$ cat src/rtl/riscv_mem_arbiter.sv
// riscv_mem_arbiter: shares the unified memory port between instruction
// fetch (0), load/store unit (1) and matrix unit (2). One transaction is in
// flight at a time. A request/grant handshake is followed by a response, and
// a watchdog answers with an error if memory never responds.
//
// Build option MEM_ARB_RR_EN:
//   defined   -> round-robin, search starts after the most recent winner
//   undefined -> fixed priority LSU > MX > IF
module riscv_mem_arbiter #(
  parameter int ADDR_W  = 32,
  parameter int DATA_W  = 32,
  parameter int TIMEOUT = 255
) (
  input  logic                clk,
  input  logic                reset_n,
  // instruction fetch
  input  logic                if_req,
  input  logic                if_we,
  input  logic [ADDR_W-1:0]   if_addr,
  input  logic [DATA_W-1:0]   if_wdata,
  input  logic [DATA_W/8-1:0] if_be,
  output logic                if_gnt,
  output logic                if_rvalid,
  output logic [DATA_W-1:0]   if_rdata,
  output logic                if_err,
  // load/store unit
  input  logic                lsu_req,
  input  logic                lsu_we,
  input  logic [ADDR_W-1:0]   lsu_addr,
  input  logic [DATA_W-1:0]   lsu_wdata,
  input  logic [DATA_W/8-1:0] lsu_be,
  output logic                lsu_gnt,
  output logic                lsu_rvalid,
  output logic [DATA_W-1:0]   lsu_rdata,
  output logic                lsu_err,
  // matrix unit
  input  logic                mx_req,
  input  logic                mx_we,
  input  logic [ADDR_W-1:0]   mx_addr,
  input  logic [DATA_W-1:0]   mx_wdata,
  input  logic [DATA_W/8-1:0] mx_be,
  output logic                mx_gnt,
  output logic                mx_rvalid,
  output logic [DATA_W-1:0]   mx_rdata,
  output logic                mx_err,
  // memory port
  output logic                mem_req,
  output logic                mem_we,
  output logic [ADDR_W-1:0]   mem_addr,
  output logic [DATA_W-1:0]   mem_wdata,
  output logic [DATA_W/8-1:0] mem_be,
  input  logic                mem_gnt,
  input  logic                mem_rvalid,
  input  logic [DATA_W-1:0]   mem_rdata
);

  localparam int BE_W = DATA_W / 8;
  localparam logic [DATA_W-1:0] ERR_DATA = DATA_W'(32'hDEAD_BEEF);
  localparam logic [7:0] TIMER_LAST = 8'(TIMEOUT - 1);

  typedef enum logic [1:0] {
    ST_IDLE  = 2'd0,
    ST_ISSUE = 2'd1,
    ST_WAIT  = 2'd2
  } state_e;

  state_e              state_r;
  state_e              state_nxt_s;
  logic [1:0]          owner_r;
  logic [1:0]          last_r;
  logic [7:0]          timer_r;
  logic                we_r;
  logic [ADDR_W-1:0]   addr_r;
  logic [DATA_W-1:0]   wdata_r;
  logic [BE_W-1:0]     be_r;

  logic [2:0]          req_s;
  logic                any_req_s;
  logic [1:0]          winner_s;
  logic                capture_s;
  logic                gnt_hit_s;
  logic                resp_s;
  logic                timeout_s;
  logic [2:0]          owner_oh_s;
  logic [2:0]          gnt_vec_s;
  logic [2:0]          rvalid_vec_s;
  logic [2:0]          err_vec_s;
  logic [DATA_W-1:0]   resp_data_s;

  // Winner selection. With nobody requesting the result is the previous
  // winner; the caller only uses it when at least one request is present.
  function automatic logic [1:0] pick_winner(input logic [2:0] req, input logic [1:0] last);
    logic [1:0] result;
`ifdef MEM_ARB_RR_EN
    logic [1:0] cand;
    logic       found;
    result = last;
    found  = 1'b0;
    cand   = (last == 2'd2) ? 2'd0 : last + 2'd1;
    for (int i = 0; i < 3; i++) begin
      if (!found && req[cand]) begin
        result = cand;
        found  = 1'b1;
      end else begin
        found  = found;
      end
      cand = (cand == 2'd2) ? 2'd0 : cand + 2'd1;
    end
`else
    if (req[1]) begin
      result = 2'd1;
    end else if (req[2]) begin
      result = 2'd2;
    end else if (req[0]) begin
      result = 2'd0;
    end else begin
      result = last;
    end
`endif
    return result;
  endfunction

  // Requester index to one-hot strobe mask.
  function automatic logic [2:0] to_onehot(input logic [1:0] idx);
    logic [2:0] v;
    case (idx)
      2'd0:    v = 3'b001;
      2'd1:    v = 3'b010;
      2'd2:    v = 3'b100;
      default: v = 3'b000;
    endcase
    return v;
  endfunction

  assign req_s     = {mx_req, lsu_req, if_req};
  assign any_req_s = |req_s;
  assign winner_s  = pick_winner(req_s, last_r);

  // Next-state logic plus the handshake events of the current cycle.
  always_comb begin
    state_nxt_s = state_r;
    capture_s   = 1'b0;
    gnt_hit_s   = 1'b0;
    resp_s      = 1'b0;
    timeout_s   = 1'b0;
    case (state_r)
      ST_IDLE: begin
        if (any_req_s) begin
          state_nxt_s = ST_ISSUE;
          capture_s   = 1'b1;
        end else begin
          state_nxt_s = ST_IDLE;
        end
      end
      ST_ISSUE: begin
        if (mem_gnt) begin
          state_nxt_s = ST_WAIT;
          gnt_hit_s   = 1'b1;
        end else begin
          state_nxt_s = ST_ISSUE;
        end
      end
      ST_WAIT: begin
        // A real response in the last watchdog cycle still wins.
        if (mem_rvalid) begin
          resp_s = 1'b1;
        end else if (timer_r == TIMER_LAST) begin
          resp_s    = 1'b1;
          timeout_s = 1'b1;
        end else begin
          resp_s = 1'b0;
        end
        if (resp_s && any_req_s) begin
          state_nxt_s = ST_ISSUE;
          capture_s   = 1'b1;
        end else if (resp_s) begin
          state_nxt_s = ST_IDLE;
        end else begin
          state_nxt_s = ST_WAIT;
        end
      end
      default: begin
        state_nxt_s = ST_IDLE;
      end
    endcase
  end

  // State, owner, round-robin pointer, watchdog timer and captured payload.
  always_ff @(posedge clk or negedge reset_n) begin
    if (!reset_n) begin
      state_r <= ST_IDLE;
      owner_r <= 2'd0;
      last_r  <= 2'd2;
      timer_r <= 8'd0;
      we_r    <= 1'b0;
      addr_r  <= {ADDR_W{1'b0}};
      wdata_r <= {DATA_W{1'b0}};
      be_r    <= {BE_W{1'b0}};
    end else begin
      state_r <= state_nxt_s;
      if (state_r == ST_WAIT && !resp_s) begin
        timer_r <= timer_r + 8'd1;
      end else begin
        timer_r <= 8'd0;
      end
      if (capture_s) begin
        owner_r <= winner_s;
        last_r  <= winner_s;
        case (winner_s)
          2'd0: begin
            we_r <= if_we;  addr_r <= if_addr;  wdata_r <= if_wdata;  be_r <= if_be;
          end
          2'd1: begin
            we_r <= lsu_we; addr_r <= lsu_addr; wdata_r <= lsu_wdata; be_r <= lsu_be;
          end
          2'd2: begin
            we_r <= mx_we;  addr_r <= mx_addr;  wdata_r <= mx_wdata;  be_r <= mx_be;
          end
          default: begin
            we_r <= we_r;   addr_r <= addr_r;   wdata_r <= wdata_r;   be_r <= be_r;
          end
        endcase
      end else begin
        owner_r <= owner_r;
        last_r  <= last_r;
      end
    end
  end

  // Memory side is driven straight from the captured transaction.
  assign mem_req   = (state_r == ST_ISSUE);
  assign mem_we    = we_r;
  assign mem_addr  = addr_r;
  assign mem_wdata = wdata_r;
  assign mem_be    = be_r;

  // Requester strobes go only to the current owner.
  assign owner_oh_s   = to_onehot(owner_r);
  assign gnt_vec_s    = gnt_hit_s ? owner_oh_s : 3'b000;
  assign rvalid_vec_s = resp_s    ? owner_oh_s : 3'b000;
  assign err_vec_s    = timeout_s ? owner_oh_s : 3'b000;
  assign resp_data_s  = timeout_s ? ERR_DATA : mem_rdata;

  assign if_gnt     = gnt_vec_s[0];
  assign lsu_gnt    = gnt_vec_s[1];
  assign mx_gnt     = gnt_vec_s[2];
  assign if_rvalid  = rvalid_vec_s[0];
  assign lsu_rvalid = rvalid_vec_s[1];
  assign mx_rvalid  = rvalid_vec_s[2];
  assign if_err     = err_vec_s[0];
  assign lsu_err    = err_vec_s[1];
  assign mx_err     = err_vec_s[2];
  assign if_rdata   = rvalid_vec_s[0] ? resp_data_s : {DATA_W{1'b0}};
  assign lsu_rdata  = rvalid_vec_s[1] ? resp_data_s : {DATA_W{1'b0}};
  assign mx_rdata   = rvalid_vec_s[2] ? resp_data_s : {DATA_W{1'b0}};

endmodule

$ cat config.mk
export PLATFORM = asap7
export DESIGN_NAME = riscv_mem_arbiter
export DESIGN_NICKNAME = d
export VERILOG_FILES = /design/src/rtl/riscv_mem_arbiter.sv
export SDC_FILE = /design/constraint.sdc
export NUM_CORES = 1
export LEC_CHECK = 0
export BUFFER_PORTS_ARGS = -buffer_cell BUFx4_ASAP7_75t_R
export CAP_MARGIN = 20
export CORE_ASPECT_RATIO = 2
export CORE_MARGIN = 1
export CORE_UTILIZATION = 40
export CORNER = TC
export DETAILED_ROUTE_END_ITERATION = 8
export PLACE_DENSITY = 0.73
export SETUP_SLACK_MARGIN = 30.0
export SLEW_MARGIN = 0
export SYNTH_ARGS = -nofsm -noshare
export SYNTH_HDL_FRONTEND = slang
export SYNTH_SLANG_ARGS = --single-unit
$ cat constraint.sdc
# times in ps, capacitances in fF
create_clock -name clk -period 420 [get_ports clk]
set_clock_uncertainty 20 [all_clocks]
set_input_delay 84 -clock clk [delete_from_list [all_inputs] [get_ports clk]]
set_output_delay 84 -clock clk [all_outputs]
set_load 2 [all_outputs]
==> qor.csv, run 1 <==
metric,value,unit
dpl.hpwl,2.45,mm
clock_path_buffers,2,
relSlewSlack,39.4,%
yosys_warnings,1,
setup.worst_path.start_class,flop,
gr-usage-all-layers,14.2,%
nNetsFinal,1419,
max_stage_delay,63,ps
worstReg2RegEnd,mem_wdata[6],
rows,79,
crit_start,timer_r[2],
clkTransAtPathRegs,17,ps
layout.core_utilization,66.3,%
io_pins,421,
clock-root-buffer,BUFx8,
ir_worst_vdd,4.96,mV
grt_max_degree,142,
status,finished with violations,
crit_path_top_delay_cell,DFFASRHQNx1,
final_common_cell,BUFx4,
yosys.area_share.adder,0,%
cp.arrival,334,ps
synth_seq_cells,82,
synth_comb_area_leader,compound AO/OA/AOI/OAI gates,
drive_gt1_share,56.9,%
first_global_vias,9352,
hold_viol_final,0,
pre_cts_slack,17.5,ps
clk_latency,55,ps
core-area,228,um^2
dp.cells,1286,
design.die.area,299,um^2
start_util,40.5,%
n_antenna_cell,0,
crit_type,reg2out,
m2_length,1.07,mm
cp_common_cell,OR4x1,
numPortBuffers,420,
post-route-min-period,438,ps
cp-endpoint,mx_rdata[17],
htree_num_levels,3,
synth_ff_type,DFFASRHQNx1,
r2r-start,timer_r[2],
grt.overflow.total,0,
p_leak,157,nW
crit_fanout,24,
crit_chain,"OR4x1, OR5x1, OR4x1, BUFx6f, AND3x1, BUFx4f",
synth_xor_area_share,0.521,%
numCtsBuffers,9,
end_kind,output port,
wl_m3,1.82,mm
vias,10019,
fin_cells,1336,
fp.dieW,12.7,um
grt_pass1_wl,5.36,mm
max_freq,2280,MHz
wl,3.62,mm
wl_per_cell,2.71,um
final_cell_mix,"BUFx4 (319), BUFx6f (106), AND3x1 (100)",
ys_types,25,
finalMaxSlewViolations,0,
syn_area_per_cell,0.133,um^2
drtPass1Iterations,6,
cap_violations,0,
nFillCells,1153,
drc_errors,0,
drt_first_iter_violations,311,
ff2ff_setup_slack,36,ps
ant_nets,0,
cts_tree,done,
rr_worst_depth,6,
wl_m4,473,um
synth_area,92.3,um^2
vias_per_cell,7.50,
synth.yosys.seq_area_share,33.7,%
yosys.area_share.simple,13.3,%
async_flop_share,100,%
setup_ws,-18.2,ps
finalCritPeriodShare,104,%
synth_compound_area_share,40.5,%
violations,setup timing,
cp.required,316,ps
p_per_area,10300,mW/mm^2
setup_viol,98,
cts_sinks,82,
max_slew.worst_pin.slew,194,ps
rsz0062_at_grt,true,
syn_inst,695,
hp-class,in2async,
die_height,23.5,um
gp_congestion,0.563,
syn_to_final_growth,63.8,%
area by class of cell:
type / count / area (um^2) / area share, %
timing repair buffer: 480 / 55.3 / 36.6
multi-input combinational: 438 / 50.8 / 33.6
sequential: 82 / 31.1 / 20.6
tap: 158 / 4.61 / 3.05
tie: 82 / 3.59 / 2.37
inverter: 80 / 3.56 / 2.35
clock buffer: 12 / 1.92 / 1.27
clock inverter: 4 / 0.306 / 0.203
report_power, final:
part	internal, mW	total (mW)	switching [mW]
combinational	0.519	0.955	0.436
sequential	0.392	0.430	0.0379
clock	0.0913	0.177	0.0856
worst max-delay path, delay by kind of cell, from the launching register on:
family	cells	cell delay [ps]
buf+inv	2	46
simple gates	4	163
flops	1	63
layer usage:
layer / vias up / track usage, %
M5: 2 / 6.30
M7: - / 0
M4: 209 / 6.71
M1: 3556 / -
M2: 5297 / 26.7
M6: 0 / 0
M3: 955 / 29.8
cells in the mapped netlist, drive strengths merged, types with 4 or more instances:
cell,number,area (um^2)
NAND2,6,0.525
OR4,4,0.408
OA21,73,7.45
AO32,71,8.28
OA22,69,10.1
AND2,14,1.22
AO221,70,10.2
DFFASRHQN,82,31.1
NOR2,7,0.612
INV,80,3.50
AND3,101,8.84
AO21,5,0.437
BUF,95,7.51
sequential cells by signal, indices dropped and copies added, names as in the netlist:
signal and flops:
mem_addr 32, mem_wdata 32, timer_r 8, mem_be 4, owner_r 2, state_r 2
last_r 1, mem_we 1
how the worst min path moves through the flow:
stage / from / end / slack, ps
3_3_place_gp: mem_wdata[26] / mem_wdata[26] / 52
5_1_grt: reset_n / mem_addr[21] / 21
2_1_floorplan: reset_n / last_r[1] / 37
4_1_cts: reset_n / mem_addr[26] / 30
3_5_place_dp: mem_wdata[3] / mem_wdata[3] / 52
6_report: reset_n / mem_addr[21] / 22
logic make-up (layout without fill, tap and decap cells):
| family | count (synthesis) | count (layout) |
|---|---|---|
| compound gates | 295 | 295 |
| buf+inv | 175 | 576 |
| simple gates | 139 | 140 |
| flops | 82 | 82 |
| xor+xnor | 3 | 3 |
| other cells | 1 | 82 |
metrics by stage:
step / setup TNS [ps] / cell area (um^2) / power (mW) / hold WS (ps)
after floorplan: 0 / 95.8 / 1.05 / 37.3
after global placement: 0 / 139 / 1.36 / 51.6
after detailed placement: 0 / 139 / 1.36 / 52.0
after CTS: -671 / 151 / 1.56 / 29.8
after global routing: -1760 / 151 / 1.62 / 21.2
final: -1043 / 151 / 1.56 / 21.6
timing repair:
item | 4_1_cts | 5_1_grt
pin swaps | 6 | 5
gates resized for setup | 244 | 8
gates cloned | 22 | 0
hold buffers | 0 | 0
setup endpoints to repair | 102 | 102
setup buffers | 9 | 3
(Power assumes the default switching activity.)
==> run 2, diff against run 1 <==
==> constraint.sdc (replaced) <==
# times in ps, capacitances in fF
create_clock -name clk -period 420 [get_ports clk]
set_clock_uncertainty 20 [all_clocks]
set_input_delay 0 -clock clk [delete_from_list [all_inputs] [get_ports clk]]
set_output_delay 0 -clock clk [all_outputs]
set_load 2 [all_outputs]
==> run 2 against run 1 <==
Effect of this change: the flow finishes with violations (hold timing); wire length grew 0.88%; combinational power grew 17%; core utilization grew 4.7 points; count of clock-buffer cells in the layout is the same; non-clock buffer count grew 252; sequential power is essentially flat.
==> qor.csv, run 2 (synthesized netlist as in run 1, its figures left out) <==
metric,value,unit
status,finished with violations,
violations,hold timing,
finalPower,1.73,mW
cp.required,400,ps
setup_viol,0,
clk_latency,54,ps
ant_nets,0,
p_leak,146,nW
gp_congestion,0.546,
fp.dieW,12.7,um
whs,-0.878,ps
core-area,228,um^2
numPortBuffers,420,
max_slew.worst_pin.slew,294,ps
nNetsFinal,1673,
first_global_vias,10008,
cap_violations,0,
grt-busiest-layer,M3,
seqCellArea,31.1,um^2
max_freq,2640,MHz
drc_errors,0,
clock-root-buffer,BUFx8,
hp-class,in2reg,
multi_input_area,50.5,um^2
vias,11046,
grt_max_degree,142,
rr_worst_depth,7,
grt_pass1_wl,5.35,mm
cts_sinks,82,
io_pins,421,
n_antenna_cell,0,
ir_worst_vdd,5.18,mV
final_area,162,um^2
crit_type,reg2out,
gr-usage-all-layers,13.9,%
nFillCells,1149,
use_m2,28.1,%
wl,3.65,mm
grt.overflow.total,0,
numCtsBuffers,9,
htree_num_levels,3,
die_height,23.5,um
dpl.hpwl,2.43,mm
rsz0062_at_grt,true,
start_util,40.5,%
fin_setup_tns,0,ps
use_m4,5.03,%
finalCritPeriodShare,90.3,%
hold_viol_final,3,
rows,79,
relSlewSlack,8.13,%
drive_gt1_share,64.3,%
final_cell_mix,"BUFx4 (420), BUFx2 (292), AND3x1 (101)",
drtPass1Iterations,5,
drt_first_iter_violations,335,
post-route-min-period,379,ps
place_area,138,um^2
design.die.area,299,um^2
end_kind,output port,
finalMaxSlewViolations,0,
wl_per_cell,2.30,um
holdPathStages,4,
cts_tree,done,
grt_use_m3,29.2,%
vias_per_cell,6.96,
clkTransAtPathRegs,16,ps
cp.arrival,359,ps
syn_to_final_growth,75.5,%
clock_path_buffers,2,
final_common_cell,BUFx4,
crit_fanout,75,
p_per_area,10700,mW/mm^2
setup.worst_path.start_class,flop,
## run 2: cell types whose count changed in the layout (fill, tap and decap cells not counted), moves of 3 or more
cell	change
BUFx2	+290
BUFx4	+101
BUFx6f	-101
BUFx4f	-24
BUFx12f	-8
BUFx3	-7
AND2x2	+3
AND2x4	-3
OA211x2	+3
## run 2: timing repair
item                       in CTS  in global routing
gates cloned                    0                  3
setup endpoints to repair      24                 41
setup buffers                   5                  0
pin swaps                       0                  3
hold buffers                  260                 32
hold endpoints to repair      162                  9
## run 2: cell type report
class	instances	share of cell area, %
flip-flops and latches	82	19.2
well taps	158	2.84
clock inverters	2	0.0900
clock buffers	12	1.25
tie cells	82	2.21
repair buffers	732	41.0
multi-input cells	440	31.2
inverters	80	2.19
## run 2: path summary, 6_finish.rpt
check | start | to | slack (ps)
max | timer_r[4] | lsu_rdata[11] | 41
min | mem_rvalid | timer_r[2] | -0.9
max reg2reg | owner_r[0] | mem_addr[8] | 51
min reg2reg | state_r[0] | owner_r[1] | 55
max in group asynchronous | reset_n | mem_wdata[16] | 294
min in group asynchronous | reset_n | last_r[1] | 8
## run 2: per-layer routing
layer / share of wire [%] / vias up / wire, um
M5: 6.1 / 0 / 224
M1: - / 4069 / -
M6: 0 / 0 / 0
M7: 0 / - / 0
M3: 51 / 1105 / 1850
M2: 29 / 5648 / 1070
M4: 14 / 224 / 505
## run 2: report_power, final
group | internal, mW | switching, mW | leakage, nW
Combinational | 0.642 | 0.482 | 128
Clock | 0.0949 | 0.0812 | 2.92
Sequential | 0.393 | 0.0387 | 14.8
Total | 1.13 | 0.602 | 146
## run 2: critical path, cell delays in order, from the launching register on
cell	delay (ps)
DFFASRHQNx1	63
BUFx3	29
NOR2x1	11
AND5x1	57
AND3x1	33
BUFx12	39
OA21x2	33
BUFx4	26
## run 2: through the flow
step                      util [%]  setup slack [ps]  hold slack, ps  std cells
final                         71.0              40.8          -0.878       1588
after CTS                     69.8              42.5           -21.5       1553
after global routing          71.0              28.3          0.0590       1588
after detailed placement      60.3              64.9            17.3       1274
after global placement        60.3              68.9            16.8       1274
after floorplan                  -              81.8           -46.7        776
==> run 3, diff against run 2 <==
- REMOVE_ABC_BUFFERS: unset -> 1
==> run 3 against run 2 <==
Effect of this change: the flow now finishes without violations; wire length decreased by 1.3%; sequential share of layout area decreased by 0.077 points; first-iteration DRC count decreased by 10%.
==> qor.csv, run 3 (synthesized netlist as in run 1, its figures left out) <==
metric,value,unit
core-area,228,um^2
design.die.area,299,um^2
clkTransAtPathRegs,16,ps
setup_viol,0,
finalPower,1.75,mW
holdPathStages,4,
dpl.hpwl,2.41,mm
p_per_area,10800,mW/mm^2
fp.dieW,12.7,um
cap_violations,0,
grt_pass1_wl,5.26,mm
crit_type,reg2out,
final_area,163,um^2
nNetsFinal,1673,
rows,79,
layout.core_utilization,71.3,%
numCtsBuffers,9,
final_cell_mix,"BUFx4 (420), BUFx2 (292), AND3x1 (101)",
pre_cts_slack,56.3,ps
finalCritPeriodShare,91.2,%
htree_num_levels,3,
numPortBuffers,420,
clk_latency,54,ps
cts_sinks,82,
max_slew.worst_pin.slew,196,ps
setup_ws,37.1,ps
wl_per_cell,2.27,um
finalMaxSlewViolations,0,
hp-class,in2reg,
n_antenna_cell,0,
multi_input_area,51.1,um^2
fin_cells,1589,
clock-root-buffer,BUFx8,
wl,3.60,mm
syn_to_final_growth,76.2,%
grt_max_degree,142,
p_leak,147,nW
seqCellArea,31.1,um^2
vias,11002,
io_pins,421,
first_global_vias,10031,
drt_first_iter_violations,300,
drc_errors,0,
gr-usage-all-layers,13.7,%
cts_tree,done,
cp.required,400,ps
drive_gt1_share,64.5,%
crit_chain,"OR4x1, OR5x2, OR4x2, AND3x1, BUFx4",
die_height,23.5,um
rr_worst_depth,6,
end_kind,output port,
clock_path_buffers,2,
hold_viol_final,0,
final_common_cell,BUFx4,
start_util,40.5,%
max_freq,2610,MHz
setup.worst_path.start_class,flop,
rsz0062_at_grt,false,
relSlewSlack,38.9,%
drtPass1Iterations,4,
cp.arrival,363,ps
post-route-min-period,383,ps
nFillCells,1121,
max_stage_delay,78,ps
status,completed,
ant_nets,0,
ir_worst_vdd,5.33,mV
place_area,137,um^2
gp_congestion,0.546,
grt.overflow.total,0,
crit_path_top_delay_cell,DFFASRHQNx1,
vias_per_cell,6.92,
crit_fanout,7,
dp.cells,1272,
run 3: where the power goes:
part / internal [mW] / switching, mW
registers: 0.393 / 0.0393
logic: 0.644 / 0.483
clock network: 0.110 / 0.0808
run 3: what timing repair did:
action / in CTS / in global routing
setup buffers: 2 / 2
endpoints found under the setup margin: 24 / 78
hold endpoints to repair: 160 / 10
cloned: 3 / 3
pin swaps: 2 / 8
hold buffers: 260 / 32
run 3: metal layers:
layer / vias to the layer above / GRT usage [%] / routed length (um)
M1: 4079 / - / -
M2: 5651 / 24.6 / 1000
M3: 1050 / 29.2 / 1850
M4: 222 / 6.35 / 506
M5: 0 / 6.71 / 245
M6: 0 / 0 / 0
M7: - / 0 / 0
run 3: worst paths after layout:
| path | from | end | slack [ps] |
|---|---|---|---|
| max | timer_r[2] | lsu_rdata[8] | 37 |
| min | mx_req | last_r[1] | 2 |
| max reg2reg | timer_r[2] | mem_wdata[19] | 50 |
| min reg2reg | owner_r[1] | owner_r[1] | 57 |
| max in group asynchronous | reset_n | mem_addr[25] | 297 |
| min in group asynchronous | reset_n | last_r[1] | 8 |
run 3: final cells by class:
type,count,area share [%]
clock buffer,14,1.46
clock inverter,1,0.0448
inverter,80,2.19
multi-input combinational,443,31.4
sequential,82,19.1
tap,158,2.83
tie,82,2.21
timing repair buffer,729,40.8
run 3: through the flow:
stage / TNS, ps / hold slack, ps
finish: 0 / 1.95
global route: 0 / -0.00668
CTS: 0 / -22.5
detailed placement: 0 / 19.6
global placement: 0 / 19.3
floorplan: -30043 / -46.7
run 3: worst max-delay path: cells and delay by family (launching register included):
family | cells | cell delay [ps]
flops | 1 | 78
buf+inv | 1 | 28
simple gates | 4 | 202
